This run uses the ASAP7 PDK with modified .lib files. The gates' delay, capacitance and power values were changed, so the results differ from those of the original ASAP7. The other PDK files (.lef, .gds, wire RC) are unchanged.

<file path="config.mk">
export PLATFORM = asap7
export DESIGN_NAME = mem_copy_engine
export DESIGN_NICKNAME = d
export VERILOG_FILES = /design/src/rtl/mem_copy_engine.sv
export SDC_FILE = /design/constraint.sdc
export NUM_CORES = 1
export LEC_CHECK = 0
export BUFFER_PORTS_ARGS = -buffer_cell BUFx2_ASAP7_75t_R
export CAP_MARGIN = 5
export CORE_MARGIN = 1.2
export CORE_UTILIZATION = 45
export CORNER = WC
export CTS_BUF_LIST = BUFx8_ASAP7_75t_R
export CTS_CLUSTER_DIAMETER = 30
export DETAILED_ROUTE_END_ITERATION = 16
export PLACE_DENSITY_LB_ADDON = 0.15
export SYNTH_ARGS = -nofsm -noshare
export SYNTH_HDL_FRONTEND = slang
export SYNTH_SLANG_ARGS = --single-unit
export WC_NLDM_LIB_FILES = /design/modified/asap7sc7p5t_AO_RVT_SS_nldm_211120.lib /design/modified/asap7sc7p5t_INVBUF_RVT_SS_nldm_220122.lib /design/modified/asap7sc7p5t_OA_RVT_SS_nldm_211120.lib /design/modified/asap7sc7p5t_SIMPLE_RVT_SS_nldm_211120.lib /design/modified/asap7sc7p5t_SEQ_RVT_SS_nldm_220123.lib
</file>
<file path="constraint.sdc">
# times in ps, capacitances in fF
create_clock -name clk -period 987 [get_ports clk]
set_clock_uncertainty 20 [all_clocks]
set_input_delay 0 -clock clk [delete_from_list [all_inputs] [get_ports clk]]
set_output_delay 0 -clock clk [all_outputs]
set_load 1 [all_outputs]
</file>
<file path="src/rtl/mem_copy_engine.sv">
// rtl/mem_copy_engine.sv - word-granular memory copy engine, initiator side of cpu_req/cpu_resp
module mem_copy_engine #(
  parameter int CPU_WIDTH      = 32,
  parameter int WORD_ADDR_BITS = 30,
  parameter int LEN_BITS       = 16,
  parameter int TIMEOUT        = 16
) (
  input  logic                      clk,
  input  logic                      reset_n,
  input  logic                      start,
  input  logic [WORD_ADDR_BITS-1:0] src_addr,
  input  logic [WORD_ADDR_BITS-1:0] dst_addr,
  input  logic [LEN_BITS-1:0]       len,
  output logic                      busy,
  output logic                      done,
  output logic                      error,
  output logic [LEN_BITS-1:0]       words_done,
  output logic                      mem_req_val,
  input  logic                      mem_req_rdy,
  output logic [WORD_ADDR_BITS-1:0] mem_req_addr,
  output logic [CPU_WIDTH-1:0]      mem_req_data,
  output logic [3:0]                mem_req_write,
  input  logic                      mem_resp_val,
  input  logic [CPU_WIDTH-1:0]      mem_resp_data
);

  localparam logic [2:0] S_IDLE    = 3'd0;
  localparam logic [2:0] S_RD_REQ  = 3'd1;
  localparam logic [2:0] S_RD_WAIT = 3'd2;
  localparam logic [2:0] S_WR_REQ  = 3'd3;
  localparam logic [2:0] S_DONE    = 3'd4;

  localparam int TW = $clog2(TIMEOUT) + 1;
  // Abort on the wait cycle whose increment would bring the counter to TIMEOUT-1
  localparam logic [TW-1:0] TO_LAST = TW'(TIMEOUT - 2);

  logic [2:0]                r_state;
  logic [WORD_ADDR_BITS-1:0] r_src;
  logic [WORD_ADDR_BITS-1:0] r_dst;
  logic [LEN_BITS-1:0]       r_len;
  logic [LEN_BITS-1:0]       r_idx;
  logic [CPU_WIDTH-1:0]      r_buf;
  logic [TW-1:0]             r_to_cnt;
  logic                      r_error;

  logic [LEN_BITS-1:0]       w_idx_inc;
  logic [WORD_ADDR_BITS-1:0] w_rd_addr;
  logic [WORD_ADDR_BITS-1:0] w_wr_addr;

  assign w_idx_inc = r_idx + 1'b1;
  assign w_rd_addr = r_src + WORD_ADDR_BITS'(r_idx);
  assign w_wr_addr = r_dst + WORD_ADDR_BITS'(r_idx);

  always_ff @(posedge clk) begin
    if (!reset_n) begin
      r_state  <= S_IDLE;
      r_error  <= 1'b0;
      r_idx    <= '0;
      r_src    <= '0;
      r_dst    <= '0;
      r_len    <= '0;
      r_buf    <= '0;
      r_to_cnt <= '0;
    end else begin
      case (r_state)
        S_IDLE: begin
          if (start) begin
            r_error <= 1'b0;
            r_idx   <= '0;
            if (len != '0) begin
              r_src   <= src_addr;
              r_dst   <= dst_addr;
              r_len   <= len;
              r_state <= S_RD_REQ;
            end else begin
              r_state <= S_DONE;
            end
          end
        end
        S_RD_REQ: begin
          if (mem_req_rdy) begin
            r_to_cnt <= '0;
            r_state  <= S_RD_WAIT;
          end
        end
        S_RD_WAIT: begin
          if (mem_resp_val) begin
            r_buf   <= mem_resp_data;
            r_state <= S_WR_REQ;
          end else if (r_to_cnt == TO_LAST) begin
            r_error <= 1'b1;
            r_state <= S_DONE;
          end else begin
            r_to_cnt <= r_to_cnt + 1'b1;
          end
        end
        S_WR_REQ: begin
          if (mem_req_rdy) begin
            r_idx   <= w_idx_inc;
            r_state <= (w_idx_inc == r_len) ? S_DONE : S_RD_REQ;
          end
        end
        S_DONE:  r_state <= S_IDLE;
        default: r_state <= S_IDLE;
      endcase
    end
  end

  // Outputs depend only on registered state, never on rdy/resp inputs
  assign busy          = (r_state != S_IDLE);
  assign done          = (r_state == S_DONE);
  assign error         = r_error;
  assign words_done    = r_idx;
  assign mem_req_val   = (r_state == S_RD_REQ) || (r_state == S_WR_REQ);
  assign mem_req_addr  = (r_state == S_WR_REQ) ? w_wr_addr : w_rd_addr;
  assign mem_req_data  = r_buf;
  assign mem_req_write = (r_state == S_WR_REQ) ? 4'hF : 4'h0;

endmodule

</file>
<file path="asap7_excerpts/config.mk">
# Some lines of asap7/config.mk
# The design's config.mk overrides what is set with ?=.
export DONT_USE_CELLS          = *x1p*_ASAP7* *xp*_ASAP7*
export DONT_USE_CELLS          += SDF* ICG*
export IO_PLACER_H             ?= M4
export IO_PLACER_V             ?= M5
export PLACE_DENSITY ?= 0.60
export MIN_ROUTING_LAYER       ?= M2
export MIN_CLK_ROUTING_LAYER   ?= M4
export MAX_ROUTING_LAYER       ?= M7
</file>
<file path="asap7_excerpts/tech.lef">
# Some lines of asap7/lef/asap7_tech_1x_201209.lef
LAYER M1
  TYPE ROUTING ;
  DIRECTION VERTICAL ;
  PITCH 0.036 ;
  WIDTH 0.018 ;
END M1
LAYER M2
  TYPE ROUTING ;
  DIRECTION HORIZONTAL ;
  WIDTH 0.018 ;
  PITCH 0.045 0.036 ;
END M2
LAYER M3
  TYPE ROUTING ;
  DIRECTION VERTICAL ;
  PITCH 0.036 ;
  WIDTH 0.018 ;
END M3
LAYER M4
  TYPE ROUTING ;
  DIRECTION HORIZONTAL ;
  PITCH 0.048 ;
  WIDTH 0.024 ;
END M4
LAYER M5
  TYPE ROUTING ;
  DIRECTION VERTICAL ;
  PITCH 0.048 ;
  WIDTH 0.024 ;
END M5
LAYER M6
  TYPE ROUTING ;
  DIRECTION HORIZONTAL ;
  PITCH 0.064 ;
  WIDTH 0.032 ;
END M6
LAYER M7
  TYPE ROUTING ;
  DIRECTION VERTICAL ;
  PITCH 0.064 ;
  WIDTH 0.032 ;
  TYPE ROUTING ;
  DIRECTION VERTICAL ;
END M7
# Some lines of asap7/lef/asap7sc7p5t_28_R_1x_220121a.lef
SITE asap7sc7p5t
  CLASS CORE ;
  SIZE 0.054 BY 0.270 ;
END asap7sc7p5t
</file>
<file path="asap7_excerpts/setRC.tcl">
# Some lines of asap7/setRC.tcl
# kohm/um and fF/um, for estimates until the routed wires are extracted.
set_layer_rc -layer M2 -resistance 4.62311E-02 -capacitance 1.84542E-01
set_layer_rc -layer M3 -resistance 3.63251E-02 -capacitance 1.53955E-01
set_layer_rc -layer M4 -resistance 2.03083E-02 -capacitance 1.89434E-01
set_layer_rc -layer M5 -resistance 1.93005E-02 -capacitance 1.71593E-01
set_layer_rc -layer M6 -resistance 1.18619E-02 -capacitance 1.76146E-01
set_layer_rc -layer M7 -resistance 1.25311E-02 -capacitance 1.47030E-01
set_wire_rc -signal -resistance 3.23151E-02 -capacitance 1.73323E-01
set_wire_rc -clock -resistance 5.13971E-02 -capacitance 1.44549E-01
</file>
<file path="asap7_excerpts/modified/cells.lib">
/* modified .lib: these are not the original PDK's values */
/* An excerpt, not the whole library; the values are the modified ones that the flow read. It holds,
   for a selection of cell families, the type with the most total area after synthesis (run 1). It
   also covers part of the worst setup path after layout (run 1). Delay tables are given for some
   arcs of that path, cut to the rows and columns near its slews and loads. Where several tables fit
   an arc's edges, the slowest sets its delay; tables that set no delay on this path are left out.
   Further tables are examples, with their first few index points only. All files have the units and
   conditions of the first. Everything else is left out. */
/* /design/modified/asap7sc7p5t_AO_RVT_SS_nldm_211120.lib (modified) */
library (asap7sc7p5t_AO_RVT_SS_nldm_211120) {
  delay_model : table_lookup;
  capacitive_load_unit (1,ff);
  leakage_power_unit : "1pW";
  time_unit : "1ps";
  voltage_unit : "1V";
  nom_voltage : 0.63;
  lu_table_template (delay_template_7x7_x1) {
    variable_1 : input_net_transition;
    variable_2 : total_output_net_capacitance;
  }
  cell (AO21x1_ASAP7_75t_R) {
    area : 0.08748;
    leakage_power () {
      value : 2138.06;
    }
    pin (Y) {
      direction : output;
      function : "(A1 * A2) + (B)";
      max_capacitance : 46.08;
    }
    pin (A1) {
      direction : input;
      capacitance : 0.555666;
    }
    pin (A2) {
      direction : input;
      capacitance : 0.570512;
    }
    pin (B) {
      direction : input;
      capacitance : 0.571472;
    }
  }
  cell (AOI21x1_ASAP7_75t_R) {
    area : 0.11664;
    pin (Y) {
      direction : output;
      function : "(!A1 * !B) + (!A2 * !B)";
      max_capacitance : 23.04;
      timing () {
        related_pin : "A1";
        timing_sense : negative_unate;
        timing_type : combinational;
        cell_fall (delay_template_7x7_x1) {
          index_1 ("20, 40, 80");
          index_2 ("2.88, 5.76, 11.52, 23.04");
          values ( \
            "26.0309, 39.0395, 64.6069, 115.78", \
            "33.2549, 46.2031, 71.674, 122.74", \
            "44.3616, 60.2023, 86.127, 136.561" \
          );
        }
      }
    }
    pin (A1) {
      direction : input;
      capacitance : 1.11181;
    }
    pin (A2) {
      direction : input;
      capacitance : 0.95618;
    }
    pin (B) {
      direction : input;
      capacitance : 1.15166;
    }
  }
}
/* /design/modified/asap7sc7p5t_INVBUF_RVT_SS_nldm_220122.lib (modified) */
library (asap7sc7p5t_INVBUF_RVT_SS_nldm_211120) {
  lu_table_template (delay_template_7x7_x1) {
    variable_1 : input_net_transition;
    variable_2 : total_output_net_capacitance;
  }
  cell (BUFx2_ASAP7_75t_R) {
    area : 0.0729;
    leakage_power () {
      value : 1753.89;
    }
    pin (Y) {
      direction : output;
      function : "A";
      max_capacitance : 92.16;
      timing () {
        related_pin : "A";
        timing_sense : positive_unate;
        timing_type : combinational;
        cell_fall (delay_template_7x7_x1) {
          index_1 ("40, 80, 160");
          index_2 ("1.44, 2.88");
          values ( \
            "41.1889, 45.9849", \
            "52.6187, 57.7325", \
            "67.5625, 73.2246" \
          );
        }
      }
    }
    pin (A) {
      direction : input;
      capacitance : 0.501435;
    }
  }
  cell (INVx1_ASAP7_75t_R) {
    area : 0.04374;
    leakage_power () {
      value : 664.729;
    }
    pin (Y) {
      direction : output;
      function : "!A";
      max_capacitance : 46.08;
    }
    pin (A) {
      direction : input;
      capacitance : 0.74082;
    }
  }
  cell (INVx3_ASAP7_75t_R) {
    area : 0.0729;
    pin (Y) {
      direction : output;
      function : "!A";
      max_capacitance : 92.16;
      timing () {
        related_pin : "A";
        timing_sense : negative_unate;
        timing_type : combinational;
        cell_rise (delay_template_7x7_x1) {
          index_1 ("20, 40, 80, 160");
          index_2 ("11.52, 23.04");
          values ( \
            "38.9485, 66.2684", \
            "47.388, 74.6197", \
            "63.2587, 91.4155", \
            "85.7992, 123.059" \
          );
        }
      }
    }
    pin (A) {
      direction : input;
      capacitance : 2.10198;
    }
  }
}
/* /design/modified/asap7sc7p5t_OA_RVT_SS_nldm_211120.lib (modified) */
library (asap7sc7p5t_OA_RVT_SS_nldm_211120) {
  lu_table_template (delay_template_7x7_x1) {
    variable_1 : input_net_transition;
    variable_2 : total_output_net_capacitance;
  }
  power_lut_template (power_template_7x7_x1) {
    variable_1 : input_transition_time;
    variable_2 : total_output_net_capacitance;
  }
  cell (OA211x2_ASAP7_75t_R) {
    area : 0.11664;
    leakage_power () {
      value : 3726.24;
    }
    pin (Y) {
      direction : output;
      function : "(A1 * B * C) + (A2 * B * C)";
      max_capacitance : 92.16;
      timing () {
        related_pin : "A1";
        timing_sense : positive_unate;
        timing_type : combinational;
        cell_rise (delay_template_7x7_x1) {
          index_1 ("5, 10, 20");
          index_2 ("1.44, 2.88, 5.76");
          values ( \
            "27.9971, 32.8252, 40.9071", \
            "29.0238, 33.8401, 41.9318", \
            "31.2152, 36.0455, 44.1231" \
          );
        }
      }
      internal_power () {
        related_pin : "C";
        when : "(!A1 * A2 * B)";
        rise_power (power_template_7x7_x1) {
          index_1 ("5, 10");
          index_2 ("1.44, 2.88, 5.76");
          values ( \
            "0.235053, 0.241212, 0.24997", \
            "0.233947, 0.240125, 0.248965" \
          );
        }
      }
    }
    pin (A1) {
      direction : input;
      capacitance : 0.583748;
    }
    pin (A2) {
      direction : input;
      capacitance : 0.62101;
    }
    pin (B) {
      direction : input;
      capacitance : 0.470775;
    }
    pin (C) {
      direction : input;
      capacitance : 0.483951;
    }
  }
}
/* /design/modified/asap7sc7p5t_SIMPLE_RVT_SS_nldm_211120.lib (modified) */
library (asap7sc7p5t_SIMPLE_RVT_SS_nldm_211120) {
  lu_table_template (delay_template_7x7_x1) {
    variable_1 : input_net_transition;
    variable_2 : total_output_net_capacitance;
  }
  power_lut_template (power_template_7x7_x1) {
    variable_1 : input_transition_time;
    variable_2 : total_output_net_capacitance;
  }
  cell (AND2x2_ASAP7_75t_R) {
    area : 0.08748;
    leakage_power () {
      value : 3071.51;
    }
    pin (Y) {
      direction : output;
      function : "(A * B)";
      max_capacitance : 92.16;
    }
    pin (A) {
      direction : input;
      capacitance : 0.451971;
    }
    pin (B) {
      direction : input;
      capacitance : 0.495292;
    }
  }
  cell (AND5x1_ASAP7_75t_R) {
    area : 0.11664;
    pin (Y) {
      direction : output;
      function : "(A * B * C * D * E)";
      max_capacitance : 368.64;
      timing () {
        related_pin : "A";
        timing_sense : positive_unate;
        timing_type : combinational;
        cell_rise (delay_template_7x7_x1) {
          index_1 ("80, 160, 320");
          index_2 ("5.76, 11.52");
          values ( \
            "82.4416, 112.686", \
            "93.9104, 124.893", \
            "111.122, 141.797" \
          );
        }
      }
    }
    pin (A) {
      direction : input;
      capacitance : 0.485834;
    }
    pin (B) {
      direction : input;
      capacitance : 0.437417;
    }
    pin (C) {
      direction : input;
      capacitance : 0.43608;
    }
    pin (D) {
      direction : input;
      capacitance : 0.435789;
    }
    pin (E) {
      direction : input;
      capacitance : 0.474189;
    }
  }
  cell (MAJx2_ASAP7_75t_R) {
    area : 0.13122;
    leakage_power () {
      value : 4251.23;
    }
    pin (Y) {
      direction : output;
      function : "(A * B) + (A * C) + (B * C)";
      max_capacitance : 92.16;
      timing () {
        related_pin : "A";
        timing_sense : positive_unate;
        timing_type : combinational;
        cell_rise (delay_template_7x7_x1) {
          index_1 ("5, 10");
          index_2 ("1.44, 2.88");
          values ( \
            "25.0509, 29.7036", \
            "26.256, 30.8957" \
          );
        }
      }
    }
    pin (A) {
      direction : input;
      capacitance : 0.483616;
    }
    pin (B) {
      direction : input;
      capacitance : 0.91022;
    }
    pin (C) {
      direction : input;
      capacitance : 0.76788;
    }
  }
  cell (NAND2x1_ASAP7_75t_R) {
    area : 0.08748;
    leakage_power () {
      value : 979.104;
    }
    pin (Y) {
      direction : output;
      function : "(!A) + (!B)";
      max_capacitance : 46.08;
      timing () {
        related_pin : "A";
        timing_sense : negative_unate;
        timing_type : combinational;
        cell_rise (delay_template_7x7_x1) {
          index_1 ("5, 10, 20");
          index_2 ("0.72, 1.44, 2.88");
          values ( \
            "12.9827, 17.0994, 25.1592", \
            "14.4088, 18.5608, 26.6541", \
            "17.4771, 21.6039, 29.6974" \
          );
        }
      }
      internal_power () {
        related_pin : "B";
        rise_power (power_template_7x7_x1) {
          index_1 ("5, 10, 20");
          index_2 ("0.72, 1.44, 2.88");
          values ( \
            "0.174962, 0.180435, 0.184416", \
            "0.167777, 0.174629, 0.179375", \
            "0.162197, 0.165893, 0.172812" \
          );
        }
      }
    }
    pin (A) {
      direction : input;
      capacitance : 0.887903;
    }
    pin (B) {
      direction : input;
      capacitance : 0.887466;
    }
  }
  cell (NOR2x1_ASAP7_75t_R) {
    area : 0.08748;
    leakage_power () {
      value : 1893.54;
    }
    pin (Y) {
      direction : output;
      function : "(!A * !B)";
      max_capacitance : 46.08;
      timing () {
        related_pin : "A";
        timing_sense : negative_unate;
        timing_type : combinational;
        cell_rise (delay_template_7x7_x1) {
          index_1 ("40, 80, 160");
          index_2 ("2.88, 5.76");
          values ( \
            "50.4801, 75.1298", \
            "61.1845, 88.4665", \
            "75.5077, 109.272" \
          );
        }
      }
    }
    pin (A) {
      direction : input;
      capacitance : 1.13765;
    }
    pin (B) {
      direction : input;
      capacitance : 1.15634;
    }
  }
  cell (OR2x2_ASAP7_75t_R) {
    area : 0.08748;
    leakage_power () {
      value : 2624.8;
    }
    pin (Y) {
      direction : output;
      function : "(A) + (B)";
      max_capacitance : 92.16;
    }
    pin (A) {
      direction : input;
      capacitance : 0.610214;
    }
    pin (B) {
      direction : input;
      capacitance : 0.627999;
    }
  }
  cell (OR4x1_ASAP7_75t_R) {
    area : 0.10206;
    pin (Y) {
      direction : output;
      function : "(A) + (B) + (C) + (D)";
      max_capacitance : 46.08;
      timing () {
        related_pin : "B";
        timing_sense : positive_unate;
        timing_type : combinational;
        cell_fall (delay_template_7x7_x1) {
          index_1 ("10, 20");
          index_2 ("0.72, 1.44, 2.88");
          values ( \
            "57.183, 63.8175, 74.4123", \
            "59.0584, 65.6988, 76.2918" \
          );
        }
      }
    }
    pin (A) {
      direction : input;
      capacitance : 0.714645;
    }
    pin (B) {
      direction : input;
      capacitance : 0.657745;
    }
    pin (C) {
      direction : input;
      capacitance : 0.65255;
    }
    pin (D) {
      direction : input;
      capacitance : 0.67718;
    }
  }
  cell (XNOR2x2_ASAP7_75t_R) {
    area : 0.16038;
    leakage_power () {
      value : 3214.36;
    }
    pin (Y) {
      direction : output;
      function : "(A * B) + (!A * !B)";
      max_capacitance : 92.16;
    }
    pin (A) {
      direction : input;
      capacitance : 0.820994;
    }
    pin (B) {
      direction : input;
      capacitance : 0.7815;
    }
  }
  cell (XOR2x2_ASAP7_75t_R) {
    area : 0.16038;
    pin (Y) {
      direction : output;
      function : "(A * !B) + (!A * B)";
      max_capacitance : 92.16;
      timing () {
        related_pin : "B";
        timing_sense : negative_unate;
        timing_type : combinational;
        when : "A";
        cell_rise (delay_template_7x7_x1) {
          index_1 ("20, 40");
          index_2 ("1.44, 2.88, 5.76");
          values ( \
            "68.2134, 75.8717, 89.0554", \
            "76.7146, 84.3519, 97.5575" \
          );
        }
      }
    }
    pin (A) {
      direction : input;
      capacitance : 0.771002;
    }
    pin (B) {
      direction : input;
      capacitance : 0.820052;
    }
  }
}
/* /design/modified/asap7sc7p5t_SEQ_RVT_SS_nldm_220123.lib (modified) */
library (asap7sc7p5t_SEQ_RVT_SS_nldm_220123) {
  lu_table_template (delay_template_7x7) {
    variable_1 : input_net_transition;
    variable_2 : total_output_net_capacitance;
  }
  power_lut_template (passive_power_template_7x1) {
    variable_1 : input_transition_time;
  }
  cell (DFFHQNx1_ASAP7_75t_R) {
    area : 0.2916;
    leakage_power () {
      value : 5509.42;
    }
    pin (QN) {
      direction : output;
      function : "IQN";
      max_capacitance : 46.08;
    }
    pin (CLK) {
      direction : input;
      capacitance : 0.482369;
      internal_power () {
        when : "(!D * !QN)";
        fall_power (passive_power_template_7x1) {
          index_1 ("5, 10, 20");
          values ( \
            "0.600232, 0.597435, 0.591986" \
          );
        }
      }
    }
    pin (D) {
      direction : input;
      capacitance : 0.566704;
    }
    ff (IQN,IQNN) {
      clocked_on : "CLK";
      next_state : "!D";
    }
  }
  cell (DFFHQNx3_ASAP7_75t_R) {
    area : 0.32076;
    pin (QN) {
      direction : output;
      function : "IQN";
      max_capacitance : 92.16;
      timing () {
        related_pin : "CLK";
        timing_sense : non_unate;
        timing_type : rising_edge;
        cell_fall (delay_template_7x7) {
          index_1 ("20, 40, 80");
          index_2 ("2.88, 5.76, 11.52");
          values ( \
            "145.641, 161.453, 184.989", \
            "154.468, 170.264, 193.796", \
            "168.036, 183.843, 207.369" \
          );
        }
      }
    }
    pin (CLK) {
      direction : input;
      capacitance : 0.483272;
    }
    pin (D) {
      direction : input;
      capacitance : 0.567043;
    }
    ff (IQN,IQNN) {
      clocked_on : "CLK";
      next_state : "!D";
    }
  }
}
</file>
# results with the modified .lib
# [Word level (Yosys, flattened, before mapping)]
# Index checks and enable logic that the tools add are counted.
[word_totals] regBits=133 latchBits=0 ramBits=0 rom_bits=0 inputBits=113 out_inout_bits=86 wordCells=59 memories=0
[classes] addsub=4 n_mul=0 div=0 n_lt_le_gt_ge=0 eq_ne=13 shifts=0 muxes=21 n_bitwise=0 reduce_logical=13
[ops] cell="30-bit by 16-bit adder with 30-bit output" n=2
[ops] cell="16-bit 2-to-1 mux" n=2
[ops] cell="16-bit case mux with 2 select lines" n=1
[ops] cell="30-bit 2-to-1 mux" n=1
[ops] cell="3-bit 2-to-1 mux" n=7
[ops] cell="16-bit by 1-bit adder with 16-bit output (second input constant)" n=1
[ops] cell="16-bit == test" n=1
[ops] cell="16-bit nonzero test" n=1
[ops] cell="5-bit 2-to-1 mux" n=3
[ops] cell="2-bit != test (second input constant)" n=6
[ops] cell="3-bit case mux with 4 select lines" n=1
[ops] cell="4-bit AND reduction" n=3
[ops] cell="5-bit case mux with 2 select lines" n=1
[ops] cell="3-bit by 2-bit == test with 1-bit output (second input constant)" n=2
[ops] cell="3-bit AND reduction" n=2
[ops] cell="2-bit nonzero test" n=3
[ops] cell="5-bit by 1-bit adder with 5-bit output (second input constant)" n=1
[ops] cell="5-bit by 4-bit == test with 1-bit output (second input constant)" n=1
[ops] cell="4-bit 2-to-1 mux" n=1
[ops] cell="3-bit by 1-bit == test with 1-bit output (second input constant)" n=1
[ops] cell="3-bit == test (second input constant)" n=1
[ops] cell="3-bit zero test" n=1
[ops] cell="1-bit 2-to-1 mux" n=3
[ops] cell="3-bit != test (second input constant)" n=1
[ops] cell="other kinds (4)" n=4

# [Longest topological paths before layout]
# Gate-level depths: netlist (run 1).
[logic_depth] word_depth=5 ltp_mapped=15

# [Least setup slack after synthesis (run 1)]
# No wires, ideal clock.
[synth_path] kind="register to output" from="register r_state[2]" to="output port mem_req_addr[26]" arrival_time_ps=782.2 slack_ps=184.8 path_stages_with_launch=15 n_path_buf=3 path_cell_list="DFFHQNx1 BUFx2 BUFx2 BUFx2 AND4x1 AO21x1 INVx1 FAx1 OR3x1 AO21x1 AOI211x1 OR3x1 AOI21x1 NOR2x1 XNOR2x1"
[synth_via] elab_chain_cells=2
[synth_rtl] item="start, declared" line="37" text="logic [2:0] r_state;"
[synth_rtl] item="start signal, assigned" line="100" text="r_state <= (w_idx_inc == r_len) ? S_DONE : S_RD_REQ;"
[synth_rtl] item="3-bit by 2-bit == test with 1-bit output" line="115" text="assign mem_req_addr = (r_state == S_WR_REQ) ? w_wr_addr : w_rd_addr;"
[synth_rtl] item="30-bit 2-to-1 mux" line="115"
[synth_rtl] item="end, declared" line="20" text="output logic [WORD_ADDR_BITS-1:0] mem_req_addr,"
# No other way between the ends.

# [Worst setup path in the final report (run 1)]
[layout_path] from="register r_state[0]" to="output port mem_req_addr[24]"
# Same word-level chain as after synthesis.

# [The excerpt's cells in the synthesized netlist (run 1)]
[synth_cell_usage] cell="DFFHQNx1" n=133 area_um2=38.783
[synth_cell_usage] cell="OA211x2" n=117 area_um2=13.647
[synth_cell_usage] cell="NAND2x1" n=88 area_um2=7.698
[synth_cell_usage] cell="XNOR2x2" n=32 area_um2=5.132
[synth_cell_usage] cell="OR2x2" n=53 area_um2=4.636
[synth_cell_usage] cell="BUFx2" n=61 area_um2=4.447
[synth_cell_usage] cell="AO21x1" n=50 area_um2=4.374
[synth_cell_usage] cell="AND2x2" n=47 area_um2=4.112
[synth_cell_usage] cell="NOR2x1" n=43 area_um2=3.762
[synth_cell_usage] cell="INVx1" n=77 area_um2=3.368
[synth_cell_usage] cell="AND5x1" n=25 area_um2=2.916
[synth_cell_usage] cell="XOR2x2" n=16 area_um2=2.566
[synth_cell_usage] cell="OR4x1" n=24 area_um2=2.449
[synth_cell_usage] cell="AOI21x1" n=13 area_um2=1.516
[synth_cell_usage] cell="MAJx2" n=5 area_um2=0.656
[synth_cell_usage] cell="INVx3" n=2 area_um2=0.146
[synth_cell_usage] cell="types not in the excerpt (27)" n=195 area_um2=24.553
[synth_cell_usage] cell="all cells" n=981 area_um2=124.761

# [Cell delays on the worst setup path of the routed design (run 1)]
# With extracted wires. A load is pins plus wire; the timer also models wire resistance, so a delay can differ from the table's value at that load.
[layout_path_start] kind="register to output" launch_clk_at_ps=93.9
[layout_arcs] cell="DFFHQNx3" arc="CLK -> QN" edges="rise -> fall" wire_delay_in_ps=0.0 input_transition_ps=27.8 output_load_fF=4.29 cell_delay_ps=156.8
[layout_arcs] cell="INVx3" arc="A -> Y" edges="fall -> rise" wire_delay_in_ps=0.2 input_transition_ps=74.4 output_load_fF=14.52 cell_delay_ps=67.7
[layout_arcs] cell="BUFx2" arc="A -> Y" edges="rise -> rise" wire_delay_in_ps=1.7 input_transition_ps=94.4 output_load_fF=14.45 cell_delay_ps=92.7
[layout_arcs] cell="AND4x1" arc="A -> Y" edges="rise -> rise" wire_delay_in_ps=5.1 input_transition_ps=120.2 output_load_fF=3.47 cell_delay_ps=69.6
[layout_arcs] cell="NOR3x1" arc="B -> Y" edges="rise -> fall" wire_delay_in_ps=0.3 input_transition_ps=52.3 output_load_fF=3.02 cell_delay_ps=57.8
[layout_arcs] cell="NOR2x1" arc="A -> Y" edges="fall -> rise" wire_delay_in_ps=0.1 input_transition_ps=83.3 output_load_fF=3.06 cell_delay_ps=63.3
[layout_arcs] cell="AND5x1" arc="A -> Y" edges="rise -> rise" wire_delay_in_ps=0.6 input_transition_ps=81.6 output_load_fF=1.24 cell_delay_ps=58.9
[layout_arcs] cell="AOI21x1" arc="A1 -> Y" edges="rise -> fall" wire_delay_in_ps=0.1 input_transition_ps=26.4 output_load_fF=7.60 cell_delay_ps=47.6
[layout_arcs] cell="BUFx2" arc="A -> Y" edges="fall -> fall" wire_delay_in_ps=3.8 input_transition_ps=87.0 output_load_fF=0.74 cell_delay_ps=51.4
[layout_arcs] cell="OR4x1" arc="B -> Y" edges="fall -> fall" wire_delay_in_ps=0.1 input_transition_ps=15.3 output_load_fF=0.88 cell_delay_ps=59.6
[layout_arcs] cell="XOR2x2" arc="B -> Y" edges="fall -> rise" wire_delay_in_ps=0.0 input_transition_ps=25.1 output_load_fF=0.64 cell_delay_ps=66.1
[layout_arcs] cell="BUFx2" arc="A -> Y" edges="rise -> rise" wire_delay_in_ps=0.1 input_transition_ps=18.4 output_load_fF=1.39 cell_delay_ps=30.0
[layout_path_end] arrival_time_ps=927.7 required_ps=967.0 slack_ps=39.3

# results with the modified .lib
==> flow_metrics.env, run 1 <==
export IMPL_slowest_delay_ps=157
export IMPL_num_vias=11590
export IMPL_cts_buffer_depth=2
export IMPL_clkTransAtPathRegs_ps=28
export IMPL_worstSkewPairLatency_ps=96
export IMPL_slew_viol_final=0
export IMPL_cp_required_ps=967
export IMPL_fin_crit_sh_pct=96.02
export IMPL_groute_usage_overall_pct=10.83
export IMPL_synth_cells=981
export IMPL_die_y_microns=19.05
export IMPL_layout_common_cells="BUFx2 (603), DFFHQNx1 (130), OA211x2 (117)"
export IMPL_postRouteAntennaNets=0
export IMPL_end_kind="primary output"
export IMPL_core_area_sq_um=273.0
export IMPL_drt_iter0_drc=264
export IMPL_status="finished, final reports clean"
export IMPL_slew_headroom_pct=16.74
export IMPL_routedWlPerCell_microns=2.136
export IMPL_start_util_pct=45.69
export IMPL_min_path_type="input port to flop"
export IMPL_hold_path_depth=5
export IMPL_gr_total_overflow=0
export IMPL_ff2ff_path_depth=9
export IMPL_route_detailed_drc=0
export IMPL_cts_buffers=17
export IMPL_syn_cell_area_sq_um=124.8
export IMPL_power_leakage_uw=2.874
export IMPL_power_density_mw_per_mm2=4768
export IMPL_critPathKind="flop to primary output"
export IMPL_io_buffers=198
export IMPL_postSynthAreaPerCell_sq_um=0.1272
export IMPL_rows=61
export IMPL_io_pin_count=199
export IMPL_cts_tree="built"
export IMPL_layout_min_cycle_time_ps=947.7
export IMPL_num_antenna_cells=0
export IMPL_setup_violations=0
export IMPL_fmax_mhz=1055
export IMPL_dp_hpwl_mm=2.308
export IMPL_ys_seq_area_share_pct=31.09
export IMPL_globalplace_congestion=0.5684
export IMPL_crit_arrival_ps=928
export IMPL_place_inst=1236
export IMPL_crit_path_top_delay_cell="DFFHQNx3"
export IMPL_syn_nets=1095
export IMPL_drt_total_wl_mm=3.545
export IMPL_worst_pin_slew_ps=266.4
export IMPL_via_per_inst=6.983
export IMPL_crit_top_cell="BUFx2"
export IMPL_area_delta_synth_final_pct=37.27
export IMPL_timing_final_hold_violations=0
export IMPL_cp_start_kind="flop"
export IMPL_cts_root_buf="BUFx8"
export IMPL_cts_sinks=133
export IMPL_grt_max_degree=102
export IMPL_ys_ff_latch=133
export IMPL_stdcell_count=1660
export IMPL_nets=1639
export IMPL_synth_warnings=1
export IMPL_htree_levels=4
export IMPL_die_w_microns=19.05
export IMPL_drive_gt1_share_pct=63.98
export IMPL_finalSetupTns_ps=0
export IMPL_grt_pass1_wl_mm=5.106
export IMPL_drtPass1Iterations=4
export IMPL_layout_commonest_cell="BUFx2"
export IMPL_synth_cell_types=43
export IMPL_peakVddDrop_mv=2.360
export IMPL_cp_max_fo=21
export IMPL_rsz0062_at_grt="no"
export IMPL_ctsResizeCount=0
export IMPL_grt_pass1_vias=10060
export IMPL_dieArea_sq_um=362.9
export IMPL_maxCapViolCount=0
export IMPL_path_cells="INVx3 > BUFx2 > AND4x1 > NOR3x1 > NOR2x1 > AND5x1 > AOI21x1 > BUFx2 > OR4x1 > XOR2x2 > BUFx2"
[layer usage]
layer  track usage, %  wire length [microns]  up-vias
M1                  -                      -     4554
M2              25.50                   1343     6140
M3              20.95                   1719      776
M4              3.760                    366      122
M5              2.776                    116        0
M6                  0                      0        0
M7                  0                      0        -
[Yosys cell counts, drive strengths merged]
cell type	instances	share of area [%]
AO21	50	3.5
NOR2	44	3.1
INV	81	2.9
NOR3	1	0.13
OA31	22	3.9
MAJ	5	0.53
AOI211	7	0.98
OR4	28	2.3
FA	1	0.16
AND5	25	2.3
OR2	55	3.9
XOR2	16	2.1
AO221	3	0.35
OR3	31	2.2
AO31	5	0.93
OR5	10	0.96
AOI21	13	1.2
AO32	6	0.56
OAI21	10	0.93
OA22	1	0.12
AND3	22	1.6
AO211	2	0.37
OA21	23	1.9
OAI22	3	0.35
OA211	117	11
BUF	84	5.6
XNOR2	35	4.5
DFFHQN	133	31
AND2	47	3.3
AND4	13	1.1
NAND2	88	6.2
[metrics by stage]
| stage | setup slack (ps) | hold slack [ps] | utilization [%] | total power [uW] | cell area, sq um |
|---|---|---|---|---|---|
| 2_1_floorplan | 184.8 | -4.973 | - | 581.6 | 124.8 |
| 3_3_place_gp | 134.2 | 20.67 | 50.30 | 635.6 | 137.3 |
| 3_5_place_dp | 133.9 | 20.86 | 50.30 | 635.7 | 137.3 |
| 4_1_cts | 21.38 | -53.26 | 59.09 | 803.8 | 161.3 |
| 5_1_grt | 11.76 | -0.2382 | 62.72 | 838.7 | 171.3 |
| 6_report | 39.26 | 1.612 | 62.72 | 816.5 | 171.3 |
[kinds of logic (layout without fill, tap and decap cells)]
family                   after synthesis  in the layout  share of synthesized area (%)
XOR/XNOR                              51             51                          6.591
AO/OA/AOI/OAI                        262            262                          26.00
AND/OR/NAND/NOR                      364            364                          27.08
buffers and inverters                165            722                          8.554
flip-flops                           133            133                          31.09
adder cells (fa/ha/maj)                6              6                         0.6895
[critical path, delay by kind of cell (launching register included)]
| family | cells | cell delay (ps) |
|---|---|---|
| DFF | 1 | 157 |
| AOI/OAI and AO/OA | 1 | 48 |
| xor gates and xnor gates | 1 | 66 |
| buffers and inverters | 4 | 242 |
| and+or+nand+nor | 5 | 309 |
[worst paths after layout]
kind                                    from                  endpoint  slack, ps
hold / removal                  src_addr[29]    r_src[29]$_SDFFE_PN0P_          2
setup / recovery     r_state[0]$_SDFFE_PN0P_          mem_req_addr[24]         39
setup reg to reg  words_done[0]$_SDFFE_PN0P_   r_state[2]$_SDFFE_PN0P_        177
hold reg to reg     r_to_cnt[1]$_SDFFE_PN0P_  r_to_cnt[1]$_SDFFE_PN0P_         94
[power by group]
part / switching (uW) / leakage [uW] / total [uW] / internal [uW]
clock: 65.7 / 0.0764 / 132 / 66.7
combinational: 171 / 2.17 / 415 / 242
sequential: 27.0 / 0.629 / 269 / 241
total: 264 / 2.87 / 816 / 549
[final cells by class]
cell class | count | area (sq um)
tap | 122 | 3.558
inverter | 81 | 3.645
timing repair buffer | 609 | 44.56
multi-input combinational | 683 | 75.31
clock inverter | 15 | 2.362
clock buffer | 17 | 2.974
sequential | 133 | 38.86
fill | 1391 | 101.8
[timing repair]
action                                  CTS  global route
setup buffers                             0             6
endpoints found under the setup margin    0             1
endpoints found under the hold margin   123           112
hold buffers                            256           130
[state kept, by name, summed over array words and instances, names as in the netlist]
signal and flops:
words_done 16, r_len 16, r_src 30, r_dst 30
r_to_cnt 5, mem_req_data 32, r_state 3, error 1
No activity file was read; power rests on OpenSTA's default activity.
==> inputs of run 2 (changes only) <==
--- a/config.mk
+++ b/config.mk
@@ -5,6 +5,7 @@
 export SDC_FILE = /design/constraint.sdc
 export NUM_CORES = 1
 export LEC_CHECK = 0
+export ABC_AREA = 1
 export BUFFER_PORTS_ARGS = -buffer_cell BUFx2_ASAP7_75t_R
 export CAP_MARGIN = 5
 export CORE_MARGIN = 1.2
# results with the modified .lib
==> flow_metrics.env, run 2 <==
export IMPL_place_inst=1362
export IMPL_cp_max_fo=27
export IMPL_route_detailed_drc=0
export IMPL_worst_path_buf_inv=4
export IMPL_crit_arrival_ps=877
export IMPL_synth_warnings=1
export IMPL_postSynthAreaPerCell_sq_um=0.1180
export IMPL_postRouteAntennaNets=0
export IMPL_layout_min_cycle_time_ps=896.5
export IMPL_crit_path_top_delay_cell="DFFHQNx1"
export IMPL_io_buffers=198
export IMPL_cp_required_ps=967
export IMPL_via_per_inst=6.467
export IMPL_path_cells="INVx4 > AND3x1 > BUFx3 > NAND2x1 > NAND2x1 > NAND2x1 > AND2x2 > NAND2x1 > INVx1 > AND2x4 > AND3x1 > NAND2x1 > NAND2x2 > XOR2x1 > BUFx2"
export IMPL_ys_flop_type="DFFHQNx1"
export IMPL_maxCapViolCount=0
export IMPL_end_kind="primary output"
export IMPL_globalplace_congestion=0.5552
export IMPL_layout_commonest_cell="BUFx2"
export IMPL_cts_buffers=17
export IMPL_cp_start_kind="flop"
export IMPL_worstSkewPairLatency_ps=96
export IMPL_cts_sinks=133
export IMPL_power_leakage_uw=3.073
export IMPL_largest_reg_flops=32
export IMPL_cts_buffer_depth=2
export IMPL_slew_headroom_pct=20.50
export IMPL_synth_cells=1090
export IMPL_syn_nets=1204
export IMPL_drtPass1Iterations=4
export IMPL_fin_crit_sh_pct=90.83
export IMPL_dp_hpwl_mm=2.301
export IMPL_post_synth_top_count_cell="NAND2x1"
export IMPL_finish_instance_area_sq_um=179.0
export IMPL_place_area_sq_um=142.5
export IMPL_cts_root_buf="BUFx8"
export IMPL_synth_cell_types=37
export IMPL_yosys_area_top_type="DFFHQNx1"
export IMPL_ys_ff_latch=133
export IMPL_grt_pass1_wl_mm=4.971
export IMPL_critPathTopFamily="simple AND/OR/NAND/NOR gates"
export IMPL_async_flop_share_pct=0
export IMPL_drt_iter0_drc=205
export IMPL_rows=62
export IMPL_layout_common_cells="BUFx2 (637), NAND2x1 (211), DFFHQNx1 (133)"
export IMPL_slew_viol_final=0
export IMPL_peakVddDrop_mv=1.833
export IMPL_die_y_microns=19.31
export IMPL_grt_pass1_vias=10550
export IMPL_hold_ws_ps=3.000
export IMPL_clkTransAtPathRegs_ps=29
export IMPL_rsz0062_at_grt="no"
export IMPL_slowest_delay_ps=146
export IMPL_htree_levels=4
export IMPL_cts_tree="built"
export IMPL_stdcell_count=1833
export IMPL_worst_pin_slew_ps=254.4
export IMPL_crit_top_cell="NAND2x1"
export IMPL_core_area_sq_um=282.0
export IMPL_ff2ff_path_depth=6
export IMPL_grt_max_degree=87
export IMPL_die_w_microns=19.31
export IMPL_finalPower_uw=793.5
export IMPL_routedWlPerCell_microns=1.874
export IMPL_critPathKind="flop to primary output"
export IMPL_dieArea_sq_um=372.7
export IMPL_drt_total_wl_mm=3.435
export IMPL_finalSetupTns_ps=0
export IMPL_syn_cell_area_sq_um=128.6
export IMPL_power_density_mw_per_mm2=4433
export IMPL_synth_top_cell_area_share_pct=30.15
export IMPL_num_vias=11850
export IMPL_timing_final_hold_violations=0
export IMPL_num_antenna_cells=0
export IMPL_io_pin_count=199
export IMPL_setup_violations=0
export IMPL_synthTopCellsByArea="DFFHQNx1 (30%), NAND2x1 (14%), AND2x2 (7.6%)"
export IMPL_nets=1810
export IMPL_path_depth=15
export IMPL_start_util_pct=45.61
export IMPL_ctsResizeCount=0
export IMPL_gr_total_overflow=0
export IMPL_min_path_type="input port to flop"
export IMPL_postCtsSetupRepairBufs=0
export IMPL_hold_path_depth=5
export IMPL_drive_gt1_share_pct=57.28
export IMPL_status="finished, final reports clean"
export IMPL_groute_usage_overall_pct=10.31
export IMPL_synthTopCellsByCount="NAND2x1 (211), DFFHQNx1 (133), INVx1 (130)"
export IMPL_ys_seq_area_share_pct=30.15
export IMPL_area_delta_synth_final_pct=39.17
export IMPL_fmax_mhz=1115
==> run 2: cell count changes in the layout (fill, tap and decap cells not counted), moves of 51 or more <==
cell,change
NAND2x1,+123
AND2x2,+65
OA21x2,+54
OAI21x1,+72
INVx1,+54
OR2x2,-51
==> run 2: final cells by class <==
| class | count | area [sq um] |
|---|---|---|
| well taps | 124 | 3.616 |
| inverters | 137 | 6.153 |
| repair buffers | 643 | 47.09 |
| clock inverters | 15 | 1.575 |
| clock buffers | 17 | 2.974 |
| flip-flops and latches | 133 | 38.78 |
| fillers | 1508 | 103.0 |
| multi-input cells | 764 | 78.82 |
==> run 2: per-layer routing <==
metal  GRT usage, %  vias up  wire (microns)
M7                0        -               0
M6                0        0               0
M5            2.263        2             119
M4            4.336      110             367
M3            20.71      693            1686
M2            22.90     6235            1262
M1                -     4814               -
==> run 2: kinds of logic after synthesis <==
logic type / after synthesis / synth area share [%]
compound gates: 294 / 25.30
xor+xnor: 17 / 2.165
fa+ha+maj: 4 / 0.4647
buf+inv: 193 / 8.569
flops: 133 / 30.15
simple gates: 449 / 33.35
==> run 2: power breakdown <==
group          leakage [uW]  switching [uW]  internal (uW)
sequential            0.624            29.3            243
combinational          2.38             166            226
clock                0.0732            61.2           65.3
total                  3.07             257            534
==> run 2: worst paths after layout <==
check	to	start	slack [ps]
worst max-delay path	mem_req_addr[24]	r_state[1]$_SDFFE_PN0P_	90
worst min-delay path	r_dst[19]$_SDFFE_PN0P_	dst_addr[19]	3
worst max register to register	words_done[14]$_SDFFE_PN0P_	r_state[1]$_SDFFE_PN0P_	342
worst min register to register	r_to_cnt[2]$_SDFFE_PN0P_	r_to_cnt[2]$_SDFFE_PN0P_	108
==> run 2: worst register-to-register path: stages, from the launching register on <==
cell and delay [ps]:
DFFHQNx1 146, INVx4 64, AND3x1 94, AND2x2 80, NOR2x1 121, AO32x1 88
AND2x2 25
==> run 2: what timing repair did <==
action / in CTS / in global routing
hold buffers: 282 / 157
hold endpoints to repair: 127 / 125
endpoints found under the setup margin: 0 / 0
==> run 2: per-stage QoR <==
step,worst slack [ps],utilization (%)
4_1_cts,92.22,59.41
2_1_floorplan,375.2,-
3_5_place_dp,205.0,50.51
5_1_grt,55.74,63.47
6_report,90.49,63.47
3_3_place_gp,217.2,50.51
